`src/rtl/cache_way_ctrl.sv`:
```
// Lookup/replacement controller for a 2-way set-associative cache: tag/valid/LRU
// storage, tag compare, req/ack line fill sequencing and hit/miss statistics.
module cache_way_ctrl #(
  parameter int unsigned INDEX_BITS = 3,
  parameter int unsigned TAG_BITS   = 3,
  parameter int unsigned CNT_BITS   = 16
) (
  input  logic                           clk,
  input  logic                           rst_n,
  input  logic                           req_valid,
  output logic                           req_ready,
  input  logic [TAG_BITS+INDEX_BITS-1:0] req_addr,
  input  logic                           req_write,
  output logic                           resp_valid,
  output logic                           resp_hit,
  output logic                           way_sel,
  output logic                           data_we0,
  output logic                           data_we1,
  output logic                           mem_req,
  output logic [TAG_BITS+INDEX_BITS-1:0] mem_addr,
  input  logic                           mem_ack,
  output logic [CNT_BITS-1:0]            hit_count,
  output logic [CNT_BITS-1:0]            miss_count
);

  localparam int unsigned SETS      = 1 << INDEX_BITS;
  localparam int unsigned ADDR_BITS = TAG_BITS + INDEX_BITS;

  typedef enum logic [1:0] {IDLE, LOOKUP, FILL, RESP} state_t;

  state_t                 state_q, state_d;
  logic [ADDR_BITS-1:0]   addr_q, addr_d;
  logic                   write_q, write_d;
  logic                   req_ready_d, resp_valid_d, resp_hit_d, way_sel_d;
  logic                   mem_req_d;
  logic [ADDR_BITS-1:0]   mem_addr_d;
  logic                   hit_inc, miss_inc, install, lru_upd, lru_val;

  logic [TAG_BITS-1:0]    tag0_q [SETS];
  logic [TAG_BITS-1:0]    tag1_q [SETS];
  logic [SETS-1:0]        valid0_q, valid1_q, lru_q;

  logic [INDEX_BITS-1:0]  idx;
  logic [TAG_BITS-1:0]    tag;
  logic                   hit0, hit1, victim;

  assign idx    = addr_q[INDEX_BITS-1:0];
  assign tag    = addr_q[ADDR_BITS-1:INDEX_BITS];
  assign hit0   = valid0_q[idx] && (tag0_q[idx] == tag);
  assign hit1   = valid1_q[idx] && (tag1_q[idx] == tag);
  // Fill empty ways first; lru_q holds the way to evict next.
  assign victim = !valid0_q[idx] ? 1'b0 : (!valid1_q[idx] ? 1'b1 : lru_q[idx]);

  // Data-array strobes must coincide with the fill data beat, so they are decoded from state.
  logic fill_we, resp_we;
  assign fill_we  = (state_q == FILL) && mem_ack;
  assign resp_we  = (state_q == RESP) && write_q;
  assign data_we0 = (fill_we || resp_we) && !way_sel;
  assign data_we1 = (fill_we || resp_we) &&  way_sel;

  // Next-state and next-output decode.
  always_comb begin
    state_d    = state_q;
    addr_d     = addr_q;
    write_d    = write_q;
    way_sel_d  = way_sel;
    resp_hit_d = resp_hit;
    mem_req_d  = mem_req;
    mem_addr_d = mem_addr;
    hit_inc    = 1'b0;
    miss_inc   = 1'b0;
    install    = 1'b0;
    lru_upd    = 1'b0;
    lru_val    = lru_q[idx];
    case (state_q)
      IDLE: begin
        if (req_valid && req_ready) begin
          addr_d  = req_addr;
          write_d = req_write;
          state_d = LOOKUP;
        end
      end
      LOOKUP: begin
        if (hit0 || hit1) begin
          way_sel_d  = !hit0;
          resp_hit_d = 1'b1;
          lru_upd    = 1'b1;
          lru_val    = hit0;
          hit_inc    = 1'b1;
          state_d    = RESP;
        end else begin
          way_sel_d  = victim;
          resp_hit_d = 1'b0;
          miss_inc   = 1'b1;
          mem_req_d  = 1'b1;
          mem_addr_d = addr_q;
          state_d    = FILL;
        end
      end
      FILL: begin
        if (mem_ack) begin
          install   = 1'b1;
          lru_upd   = 1'b1;
          lru_val   = !way_sel;
          mem_req_d = 1'b0;
          state_d   = RESP;
        end
      end
      RESP: state_d = IDLE;
      default: state_d = IDLE;
    endcase
    req_ready_d  = (state_d == IDLE);
    resp_valid_d = (state_d == RESP);
  end

  // State, latched request and registered outputs.
  always_ff @(posedge clk or negedge rst_n) begin
    if (!rst_n) begin
      state_q    <= IDLE;
      addr_q     <= '0;
      write_q    <= 1'b0;
      req_ready  <= 1'b0;
      resp_valid <= 1'b0;
      resp_hit   <= 1'b0;
      way_sel    <= 1'b0;
      mem_req    <= 1'b0;
      mem_addr   <= '0;
      hit_count  <= '0;
      miss_count <= '0;
    end else begin
      state_q    <= state_d;
      addr_q     <= addr_d;
      write_q    <= write_d;
      req_ready  <= req_ready_d;
      resp_valid <= resp_valid_d;
      resp_hit   <= resp_hit_d;
      way_sel    <= way_sel_d;
      mem_req    <= mem_req_d;
      mem_addr   <= mem_addr_d;
      if (hit_inc && (hit_count != '1))
        hit_count <= hit_count + CNT_BITS'(1);
      if (miss_inc && (miss_count != '1))
        miss_count <= miss_count + CNT_BITS'(1);
    end
  end

  // Per-set tag, valid and LRU storage.
  always_ff @(posedge clk or negedge rst_n) begin
    if (!rst_n) begin
      valid0_q <= '0;
      valid1_q <= '0;
      lru_q    <= '0;
      for (int i = 0; i < SETS; i++) begin
        tag0_q[i] <= '0;
        tag1_q[i] <= '0;
      end
    end else begin
      if (install) begin
        if (way_sel) begin
          tag1_q[idx]   <= tag;
          valid1_q[idx] <= 1'b1;
        end else begin
          tag0_q[idx]   <= tag;
          valid0_q[idx] <= 1'b1;
        end
      end
      if (lru_upd)
        lru_q[idx] <= lru_val;
    end
  end

endmodule

```
`config.mk`:
```
export PLATFORM = asap7
export DESIGN_NAME = cache_way_ctrl
export DESIGN_NICKNAME = d
export VERILOG_FILES = /design/src/rtl/cache_way_ctrl.sv
export SDC_FILE = /design/constraint.sdc
export NUM_CORES = 1
export LEC_CHECK = 0
export ABC_AREA = 0
export BUFFER_PORTS_ARGS = -buffer_cell BUFx3_ASAP7_75t_R
export CORE_MARGIN = 2
export CORE_UTILIZATION = 45
export CORNER = TC
export DETAILED_ROUTE_END_ITERATION = 10
export SYNTH_ARGS = -nofsm -noshare
export SYNTH_HDL_FRONTEND = slang
export SYNTH_SLANG_ARGS = --single-unit
export TNS_END_PERCENT = 100
```
`constraint.sdc`:
```
# times in ps, capacitances in fF
create_clock -name clk -period 600 [get_ports clk]
set_clock_uncertainty 20 [all_clocks]
set_input_delay 120 -clock clk [delete_from_list [all_inputs] [get_ports clk]]
set_output_delay 120 -clock clk [all_outputs]
set_load 2 [all_outputs]
```
# Word level (Yosys, flattened, before mapping)
# Cells that the tools add are included.
[classes]
add_sub_neg = 2
order_cmp = 4
eq_ne = 10
mux = 39
bitwise_logic = 5
reduce_logical = 23
[op_table]
columns = ["operator", "count"]
rows = [
  ["$bwmux W24", 2],
  ["$add A16 B1 Y16 const B", 2],
  ["$ne A16 B16 Y1 const B", 2],
  ["$bmux W3 S3", 2],
  ["$mux W1", 18],
  ["$or A8 B8 Y8", 2],
  ["$mux W3", 5],
  ["$logic_and A1 B1 Y1", 11],
  ["$bmux W1 S3", 3],
  ["$demux W3 S3", 1],
  ["$bwmux W8", 1],
  ["$pmux W2 S4", 1],
  ["$reduce_and A2 Y1", 4],
  ["$eq A2 B2 Y1 const B", 3],
  ["$eq A3 B3 Y1", 2],
  ["$pmux W1 S2", 3],
  ["$ge A4 B4 Y1 const B", 1],
  ["$logic_not A2 Y1", 2],
  ["$lt A3 B4 Y1 const B", 1],
  ["$lt A4 B1 Y1 const B", 1],
  ["$mux W2", 2],
  ["$ne A2 B2 Y1 const B", 2],
  ["$not A3 Y4", 1],
  ["$demux W1 S3", 1],
  ["7 further kinds", 10],
]
[totals]
ff_bits = 124

# Depth between registers and ports, before layout
# Gate-level depths: netlist of the first run.
[logic_depth]
ltp_word = 10
mapped_depth = 12

# Worst setup path after synthesis of the first run
# Ideal clock, no wire load.
[synth_timing]
path_type = "reg2reg"
startpoint = "register addr_q[0]"
endpoint = "register hit_count[14]"
setup_time_ps = 28.6
arrival_ps = 374.9
required_time_ps = 551.4
path_slack_ps = 176.5
path_stages_with_launch = 11
n_path_buf = 3
cell_sequence = "DFFASRHQNx1 -> BUFx6f -> BUFx3 -> NAND2x1 -> AO33x2 -> OR3x1 -> AND5x1 -> AO22x2 -> BUFx3 -> AND5x1 -> XNOR2x1"
[synth_between]
elab_chain_len = 10
elab_cells_between_ends = 19
cone_classes = "eq/ne: 2; mux: 12; bitwise: 1; reduce/logical: 4"
[synth_lines]
columns = ["element", "line", "source"]
rows = [
  ["start, declared", "32", "logic [ADDR_BITS-1:0] addr_q, addr_d;"],
  ["start signal, assigned", "132", "addr_q <= addr_d;"],
  ["$not A3 Y4 (not written as such)", "49, 50", ""],
  ["$bmux W3 S3 (on tied branches)", "49, 50", ""],
  ["$mux W3 (on tied branches) (2 in a row)", "49, 50", ""],
  ["$eq A3 B3 Y1 (on tied branches)", "49, 50", ""],
  ["$logic_and A1 B1 Y1 (on tied branches)", "49, 50", ""],
  ["$logic_or A1 B1 Y1 *", "84", "if (hit0 || hit1) begin"],
  ["$mux W1 *", "84", ""],
  ["$mux W1 *", "75", "case (state_q)"],
  ["$logic_and A1 B1 Y1 *", "140", "if (hit_inc && (hit_count != '1))"],
  ["end signal, assigned", "141", "hit_count <= hit_count + CNT_BITS'(1);"],
  ["end, declared", "22", "output logic [CNT_BITS-1:0] hit_count,"],
]
# Mark *: on every way between the ends. The rest lies on a longest branch, timed or not. The select of a mux whose other input is x is not followed.
# A chain may end at the register's enable or synchronous reset.

# Worst setup path in the final report of the first run
# Same ends and word-level chain as after synthesis.

==> summary.txt, run 1 <==
Route
  – Number of DRC markers in iteration 0: between 150 and 200
  – Post-route antenna net violation count: 0
  – Routed vias/inst: 7.052
  – DRC Markers: 0
  – Via count: 6735
  – Routed WL: between 2000 and 2500 um
  – Drt pass-1 iters: 4
  – Wire per inst: between 2 and 2.5 um

Die
  – Std-Cell Core Area: roughly 220 sq um
  – Die H: 18.86 um
  – Die ar.: ~360 sq um
  – Rows: between 50 and 60
  – # IOs: between 50 and 60
  – Initial core utilization: between 40% and 50%
  – Die Wd: between 15 and 20 um

Synth
  – Area leader, netlist: DFFASRHQNx1
  – Yosys cell types: 38
  – Most frequent cells after synthesis: DFFASRHQNx1 (124), NAND2x1 (93), INVx1 (86)
  – YS warnings: 1
  – Top cells by area, synth: DFFASRHQNx1 (47%), NAND2x1 (8.2%), OA21x2 (6.2%)
  – Synthesized instance count: 680
  – Synth Cell Area: about 100 sq um
  – Share of async-settable or async-resettable flops after synthesis: between 90% and 100%
  – Sequential element share of the synthesized area: between 40 and 50%
  – Dominant synthesized flop cell: DFFASRHQNx1
  – Top-count cell post-synth: DFFASRHQNx1
  – Yosys reg bits: ~120
  – Synth top area share: approximately 47%
  – Avg Cell Area, Syn: ~0.15 sq um

Clocking
  – Root Driver: BUFx4
  – Inserted Clock Buffers: 17
  – H-tree levels: 4
  – Clock sink count: between 100 and 150
  – Post-CTS setup buffers: 0
  – Hold buffers post-CTS: 0
  – Clk slew on worst S/H paths: 15 ps
  – # resized after CTS: 0
  – Clock latency at the later pin of the worst-skew pair: ~84 ps
  – Maximum clock path buffer count: 2
  – TritonCTS clock tree: done

Timing
  – Max Clock Freq: between 1500 and 2000 MHz
  – Minimum clock period: around 540 ps
  – TNS Setup: 0 ps
  – Final hold vios: 0
  – # setup viols final: 0
  – Setup ws final: 63.39 ps
  – Slew Limit Fails: 0
  – Worst slew pin tran: approximately 270 ps
  – RSZ-0062 raised after global routing: false
  – Worst slew margin: 16.64%
  – Period Utilization, post-route: 89.43%

Worst setup path
  – Worst EP required: 642 ps
  – Worst path buffer plus inverter count: 1
  – CP peak stage delay: approximately 93 ps
  – R2r setup slk: 63 ps
  – FF-to-FF path depth: 9
  – Crit end category: flop
  – Cell Chain, Critical Path: BUFx3 > AND2x2 > AND2x2 > AO221x1 > OAI21x1 > AND5x1 > AO22x2 > AND5x1 > XNOR2x1
  – RR Endpoint: hit_count[14]
  – Crit-path max FO: 31
  – Reg2reg start: addr_q[0]
  – Cell family with most CP delay: simple AND/OR/NAND/NOR gates
  – Slowest stage cell on the critical path: DFFASRHQNx1
  – Crit path arrival time: just under 600 ps
  – Crit start category: flop
  – Setup CP Type: flop to flop

Place
  – Port-buffer cells: 55
  – Placer congestion estimate: between 0.5 and 0.6
  – HPWL after DPL: 1565 um
  – Dpl ws: just over 70 ps

Global route
  – Vias in the first global route: roughly 6100
  – Overflow after GRT: 0
  – Total GRT Usage: 7.362%
  – Largest net degree at the start of global routing: 87
  – First-pass GRT wire length: about 3400 um

Cells and area
  – Syn-to-layout area delta: 15.12%
  – Layout cell share with drive strength beyond 1: 28.22%
  – Fin util: between 50% and 60%
  – Inserted Diodes: 0
  – Fin nets: 846
  – # fillers: about 1100

Status
  – Outcome: completed

Power
  – Total power: around 1.3 mW
  – Peak supply drop: 3.885 mV
  – Pleak: between 80 and 90 nW
  – Cell Pwr Density: between 10000 and 15000 nW/um^2

Run
  – Max-Cap Viols: 0

Hold path
  – Worst Hold Class: input pin to asynchronous set/reset pin
metrics by stage:
stage	cell area, sq um	hold slack (ps)	std cells
after floorplan	104.8	32.59	803
after global placement	109.4	35.89	924
after detailed placement	109.4	35.26	924
after CTS	114.5	30.67	955
after global routing	114.5	27.41	955
final	114.5	29.34	955
how the worst max path moves through the flow:
stage | startpoint | endpoint | slack, ps | depth (start not counted)
detailed placement | addr_q[0] | hit_count[14] | 73 | 9
global route | addr_q[0] | hit_count[14] | 57 | 9
CTS | addr_q[0] | hit_count[14] | 76 | 9
floorplan | addr_q[0] | hit_count[14] | 177 | 10
finish | addr_q[0] | hit_count[14] | 63 | 9
global placement | addr_q[0] | hit_count[14] | 78 | 9
kinds of logic after synthesis:
group	after synthesis	share of synthesized area, %
XOR/XNOR	33	5.499
other	1	0.04399
AND/OR/NAND/NOR	242	22.40
buffers and inverters	137	7.991
AO/OA/AOI/OAI	143	16.79
flip-flops	124	47.27
layer usage:
metal  up-vias  global-route usage, %  routed length (um)
M3         367                  15.21                1129
M6           0                      0                   0
M2        3880                  16.76                 846
M7           -                      0                   0
M4          60                  1.998                 154
M5           0                  1.832                  57
M1        2428                      -                   -
cells in the final DEF, fill, tap and decap left out, types with 4 or more instances in the layout:
cell type,n
AND2x2,25
AND3x1,8
AND4x1,15
AND5x1,4
AO21x1,24
AO221x1,12
AO32x1,5
AOI21x1,5
BUFx10,19
BUFx3,60
DFFASRHQNx1,124
INVx1,86
INVx4,4
NAND2x1,93
NOR2x1,26
OA211x2,9
OA21x2,60
OA31x2,8
OAI21x1,8
OAI22x1,4
OR2x2,14
OR3x1,35
OR4x1,10
OR5x1,8
TIEHIx1,124
XNOR2x1,12
XNOR2x2,20
final cells by class:
class	count	area, sq um	area share, %
Clock buffer	23	4.374	3.821
Sequential cell	124	47.01	41.06
Tie cell	124	5.424	4.738
Clock inverter	8	0.6853	0.5986
Inverter	89	3.937	3.439
Multi-Input combinational cell	418	44.44	38.82
Timing Repair Buffer	61	5.453	4.764
Tap cell	108	3.149	2.751
sequential cells by signal (all words and copies together), names as in the netlist, 2 cells and up:
name,cells
hit_count,16
valid1_q,8
addr_q,6
mem_addr,6
tag0_q,24
tag1_q,24
valid0_q,8
lru_q,8
state_q,2
miss_count,16
where the power goes:
part	total [mW]	switching (mW)	internal, mW
Combinational	0.620	0.345	0.276
Clock	0.259	0.104	0.154
Sequential	0.413	0.0744	0.339
No activity file was read; power rests on OpenSTA's default activity.
==> run 2, diff against run 1 <==
--- a/config.mk
+++ b/config.mk
@@ -16,2 +16,2 @@
 export SYNTH_SLANG_ARGS = --single-unit
-export TNS_END_PERCENT = 100
+export TNS_END_PERCENT = 30
==> constraint.sdc (replaced) <==
# times in ps, capacitances in fF
create_clock -name clk -period 600 [get_ports clk]
set_clock_uncertainty 20 [all_clocks]
set_input_delay 60 -clock clk [delete_from_list [all_inputs] [get_ports clk]]
set_output_delay 60 -clock clk [all_outputs]
set_load 2 [all_outputs]
==> run 2 against run 1 <==
Compared with the run above:
- final area up 0.94%
- critical path depth unchanged
- non-clock buffer count grew 16
- largest cell class unchanged
- cell count is 1.7% higher
- first-iteration DRC count is 26% lower
- combinational power barely moved
==> summary.txt, run 2 (synthesized netlist as in run 1, its figures left out) <==
Status
  – Outcome: completed

Cells and area
  – Layout cell share with drive strength beyond 1: 29.55% (+1.3 points)
  – Fin nets: 862 (+1.9%)
  – Commonest non-fill, non-tap cells in the layout: DFFASRHQNx1 (124), TIEHIx1 (124), NAND2x1 (93), INVx1 (86)
  – Syn-to-layout area delta: 16.20%
  – Inserted Diodes: 0 (unchanged)
  – Fin util: 53.56% (+0.50 points)
  – Largest regs: tag0_q (24), tag1_q (24)

Route
  – Via count: 6850 (+1.7%)
  – Post-route antenna net violation count: 0 (unchanged)
  – Drt pass-1 iters: 4 (unchanged)
  – DRC Markers: 0 (unchanged)
  – Routed vias/inst: 7.055 (about the same)
  – Number of DRC markers in iteration 0: 142 (-26%)
  – Wire per inst: 2.255 um (-1.6%)
  – Routed WL: 2190 um (about the same)

Power
  – Cell Pwr Density: 11200 nW/um^2 (-0.79%)
  – NetSw: 0.5184 mW (-0.99%)
  – Clock power share: 19.9% (about the same)
  – Cell Int Power: 0.7758 mW (+0.92%)
  – Peak supply drop: 3.074 mV (-21%)
  – Gate power share: 48.1% (about the same)
  – Register share of total power: 31.9% (about the same)
  – Switching share of power: 40.05% (-0.46 points)
  – Pleak: 82.77 nW (+1.1%)

Worst setup path
  – R2r setup slk: 63 ps (about the same)
  – Crit-path max FO: 31 (unchanged)
  – Crit start category: flop
  – FF-to-FF path depth: 9 (unchanged)
  – CP Launch Point: addr_q[0]
  – Crit end category: flop
  – Worst EP required: 641 ps (about the same)
  – Crit path arrival time: 578 ps (about the same)
  – Reg2reg start: addr_q[0]
  – RR Endpoint: hit_count[14]
  – Setup CP Type: flop to flop

Hold path
  – Endpoint of the worst hold path: addr_q[3]
  – WHS Path Cells: 4
  – Worst Hold Class: input pin to flop
  – Hold Crit Start: req_addr[3]

Timing
  – Period Utilization, post-route: 89.54% (+0.10 points)
  – # setup viols final: 0 (unchanged)
  – Hold slack: 10.45 ps (-18.89 ps)
  – Worst slew pin tran: 218.8 ps (-47.97 ps)
  – RSZ-0062 raised after global routing: false
  – Final hold vios: 0 (unchanged)
  – Slew Limit Fails: 0 (unchanged)
  – TNS Setup: 0 ps (unchanged)
  – Minimum clock period: 537.2 ps (+0.6076 ps)
  – Max Clock Freq: 1861 MHz (-0.11%)
  – Worst slew margin: 31.63% (+15 points)

Clocking
  – Root Driver: BUFx4
  – H-tree levels: 4 (unchanged)
  – TritonCTS clock tree: done
  – Clk slew on worst S/H paths: 14 ps (about the same)
  – Inserted Clock Buffers: 17 (unchanged)
  – # resized after CTS: 0 (unchanged)
  – Clock latency at the later pin of the worst-skew pair: 85 ps (about the same)
  – Maximum clock path buffer count: 2 (unchanged)
  – Clock sink count: 124 (unchanged)

Die
  – # IOs: 56 (unchanged)
  – Std-Cell Core Area: 215.7 sq um (unchanged)
  – Rows: 54 (unchanged)
  – Die Wd: 18.86 um (unchanged)
  – Initial core utilization: 46.09% (unchanged)
  – Die ar.: 355.9 sq um (unchanged)
  – Die H: 18.86 um (unchanged)

Global route
  – First-pass GRT wire length: 3411 um (+0.92%)
  – Vias in the first global route: 6204 (+2.3%)
  – Largest net degree at the start of global routing: 65 (-25%)
  – Total GRT Usage: 7.398% (+0.036 points)
  – Overflow after GRT: 0 (unchanged)

Run
  – Max-Cap Viols: 0 (unchanged)

Place
  – Placer congestion estimate: 0.5798 (-0.63%)
  – Port-buffer cells: 55 (unchanged)
  – HPWL after DPL: 1559 um (-0.39%)
## run 2: changes by cell type in the layout (fill, tap and decap cells not counted)
cell    change
BUFx10      +1
BUFx2      +20
BUFx6f      +1
BUFx8       -2
INVx4       -3
INVx6       -1
## run 2: critical path: stages (launching register included)
cell and delay (ps):
DFFASRHQNx1 92, BUFx3 54, AND2x2 42, AND2x2 26, AO221x1 34, OAI21x1 13, AND5x1 57, AO22x2 76
AND5x1 59, XNOR2x1 24
## run 2: worst max path at each step
stage / endpoint / slack, ps
6_report: hit_count[14] / 63
5_1_grt: hit_count[14] / 53
4_1_cts: hit_count[14] / 78
3_5_place_dp: hit_count[14] / 77
3_3_place_gp: hit_count[14] / 78
2_1_floorplan: hit_count[14] / 177
## run 2: per-layer routing
metal | global-route usage, % | wire length [um] | up-vias
M1 | - | - | 2460
M2 | 16.79 | 847 | 3966
M3 | 15.40 | 1130 | 361
M4 | 1.858 | 161 | 63
M5 | 1.887 | 51 | 0
M6 | 0 | 0 | 0
M7 | 0 | 0 | -
## run 2: through the flow
stage	cells	area (sq um)	power, mW	setup WS, ps
after detailed placement	924	109.4	1.035	77.02
after CTS	970	115.5	1.295	78.17
after floorplan	803	104.8	0.9570	176.5
after global routing	971	115.5	1.340	52.78
final	971	115.5	1.294	62.78
after global placement	924	109.4	1.030	77.76
## run 2: power groups by stage
stage          Sequential [mW]  Clock [mW]  Combinational, mW
6_report                 0.413       0.258              0.623
5_1_grt                  0.419       0.269              0.652
4_1_cts                  0.414       0.261              0.621
3_5_place_dp             0.418           0              0.617
3_3_place_gp             0.418           0              0.612
2_1_floorplan            0.392           0              0.565
## run 2: what timing repair did
item                                   4_1_cts  5_1_grt
setup buffers                                0        0
hold buffers                                15        1
endpoints found under the hold margin       45       10
## run 2: cell type report
cell class	instances	area, sq um
Multi-Input combinational cell	418	44.44
Sequential cell	124	47.01
Clock buffer	27	4.724
Inverter	89	3.937
Fill cell	1141	100.2
Tie cell	124	5.424
Clock inverter	4	0.3062
Tap cell	108	3.149
Timing Repair Buffer	77	6.561
==> run 3, diff against run 2 <==
Settings changed: CORE_ASPECT_RATIO set to 0.9.
==> run 3 against run 2 <==
Compared with the run above:
- flip-flop and latch count unchanged
- worst hold slack worse by 4.6 ps
- combinational power up 0.8%
- core utilization up 0.32 points
- largest power group unchanged
- first-iteration DRC count up 57%
- total power up 0.59%
- largest cell class unchanged
- cell count down 0.10%
- worst setup slack worse by 2.3 ps
==> summary.txt, run 3 (synthesized netlist as in run 1, its figures left out) <==
Run
  – Max-Cap Viols: 0 (unchanged)

Global route
  – First-pass GRT wire length: 3368 um (-1.3%)
  – Overflow after GRT: 0 (unchanged)
  – Total GRT Usage: 7.419% (+0.022 points)
  – Largest net degree at the start of global routing: 66 (+1.5%)
  – Vias in the first global route: 6130 (-1.2%)

Die
  – Rows: 51 (-5.6%)
  – Die H: 18.10 um (-4.0%)
  – Die Wd: 19.67 um (+4.3%)
  – Die ar.: 356.0 sq um (about the same)
  – Initial core utilization: 46.27% (+0.18 points)
  – Std-Cell Core Area: 214.9 sq um (-0.39%)
  – # IOs: 56 (unchanged)

Power
  – Register share of total power: 31.9% (about the same)
  – Peak supply drop: 4.835 mV (+57%)
  – Gate power share: 48.3% (+0.2 points)
  – Switching share of power: 41.07% (+1.0 points)
  – Cell Pwr Density: 11240 nW/um^2 (+0.37%)
  – Total power: 1.302 mW (+0.59%)
  – NetSw: 0.5347 mW (+3.1%)
  – Clock power share: 19.8% (about the same)
  – Pleak: 83.39 nW (+0.75%)
  – Cell Int Power: 0.7671 mW (-1.1%)

Place
  – HPWL after DPL: 1545 um (-0.85%)
  – Port-buffer cells: 55 (unchanged)
  – Placer congestion estimate: 0.5616 (-3.1%)

Route
  – Number of DRC markers in iteration 0: 223 (+57%)
  – DRC Markers: 0 (unchanged)
  – Drt pass-1 iters: 4 (unchanged)
  – Post-route antenna net violation count: 0 (unchanged)
  – Via count: 6892 (+0.61%)
  – Routed vias/inst: 7.105 (+0.72%)
  – Routed WL: 2187 um (-0.14%)
  – Wire per inst: 2.255 um (about the same)

Clocking
  – Root Driver: BUFx4
  – Clock latency at the later pin of the worst-skew pair: 86 ps (about the same)
  – H-tree levels: 4 (unchanged)
  – Clock sink count: 124 (unchanged)
  – Inserted Clock Buffers: 17 (unchanged)
  – TritonCTS clock tree: done
  – Clk slew on worst S/H paths: 15 ps (about the same)
  – # resized after CTS: 0 (unchanged)
  – Maximum clock path buffer count: 2 (unchanged)

Worst setup path
  – Crit end category: flop
  – Worst EP required: 643 ps (+2 ps)
  – R2r setup slk: 61 ps (-2 ps)
  – Setup CP Type: flop to flop
  – Crit-path max FO: 31 (unchanged)
  – Crit start category: flop
  – Crit path arrival time: 583 ps (+5 ps)

Cells and area
  – Syn-to-layout area delta: 16.45%
  – Commonest non-fill, non-tap cells in the layout: DFFASRHQNx1 (124), TIEHIx1 (124), NAND2x1 (93), INVx1 (86), BUFx3 (64)
  – Area of the multi-input gates: 44.44 sq um (unchanged)
  – Inserted Diodes: 0 (unchanged)
  – Fin nets: 866 (+0.46%)
  – Storage element area: 47.01 sq um (unchanged)
  – # fillers: 1072 (-6.0%)
  – Layout cell share with drive strength beyond 1: 29.95% (+0.41 points)
  – Largest regs: tag0_q (24), tag1_q (24)

Timing
  – Minimum clock period: 539.5 ps (+2.269 ps)
  – Slew Limit Fails: 0 (unchanged)
  – # setup viols final: 0 (unchanged)
  – Period Utilization, post-route: 89.91% (+0.38 points)
  – Final hold vios: 0 (unchanged)
  – Worst slew pin tran: 210.9 ps (-7.880 ps)
  – RSZ-0062 raised after global routing: false
  – Worst slew margin: 34.09% (+2.5 points)
  – Max Clock Freq: 1854 MHz (-0.42%)
  – TNS Setup: 0 ps (unchanged)

Status
  – Outcome: completed

Hold path
  – Worst Hold Class: input pin to asynchronous set/reset pin
[run 3: cell types whose count changed in the layout (fill, tap and decap cells not counted), sizes merged]
| cell | change |
|---|---|
| INV | +7 |
| BUF | -2 |
[run 3: power by group through the flow]
| stage | clock (mW) | combinational [mW] | sequential (mW) |
|---|---|---|---|
| floorplan | 0 | 0.565 | 0.392 |
| global placement | 0 | 0.619 | 0.420 |
| detailed placement | 0 | 0.621 | 0.420 |
| CTS | 0.261 | 0.625 | 0.415 |
| global route | 0.269 | 0.656 | 0.420 |
| finish | 0.258 | 0.628 | 0.415 |
[run 3: layout make-up]
class,instances,area share (%)
sequential,124,40.59
timing repair buffer,81,6.031
tie,124,4.684
clock buffer,21,3.450
clock inverter,11,0.8940
inverter,89,3.400
multi-input combinational,418,38.38
tap,102,2.569
[run 3: worst max-delay path, cell delays in order, from the launching register on]
cell and delay (ps):
DFFASRHQNx1 100, INVx1 69, AND2x2 41, AO222x2 46, OAI21x1 14, AND5x1 57
AO22x2 75, AND5x1 59, XNOR2x1 24
[run 3: repair_timing]
item | in CTS | in global routing
hold endpoints to repair | 62 | 0
hold buffers | 15 | 0
setup buffers | 0 | 0
[run 3: routing by layer]
layer  GRT usage, %  wire length [um]  vias up
M7                0                 0        -
M1                -                 -     2466
M4            2.467               212       59
M6                0                 0        0
M2            18.19               887     3922
M3            14.16              1034      445
M5            1.483                52        0
[run 3: stage by stage]
| step | cell area (sq um) | hold WS (ps) | util, % | std cells | setup WS [ps] |
|---|---|---|---|---|---|
| after floorplan | 104.8 | 18.84 | - | 803 | 176.5 |
| after global placement | 109.7 | 35.08 | 51.03 | 923 | 78.76 |
| after global routing | 115.8 | 4.321 | 53.88 | 970 | 48.29 |
| final | 115.8 | 5.817 | 53.88 | 970 | 60.51 |
| after detailed placement | 109.7 | 34.39 | 51.03 | 923 | 69.83 |
| after CTS | 115.8 | 5.937 | 53.88 | 970 | 72.35 |
[run 3: path summary, 6_finish.rpt]
path | to | cells past startpoint | start
worst max-delay path | hit_count[14] | 8 | addr_q[1]
worst min-delay path | tag0_q[0] | 2 | rst_n
worst max register to register | hit_count[14] | 8 | addr_q[1]
worst min register to register | valid1_q[4] | 1 | valid1_q[4]
max in group asynchronous | valid1_q[2] | 3 | rst_n
min in group clk | write_q | 4 | req_write
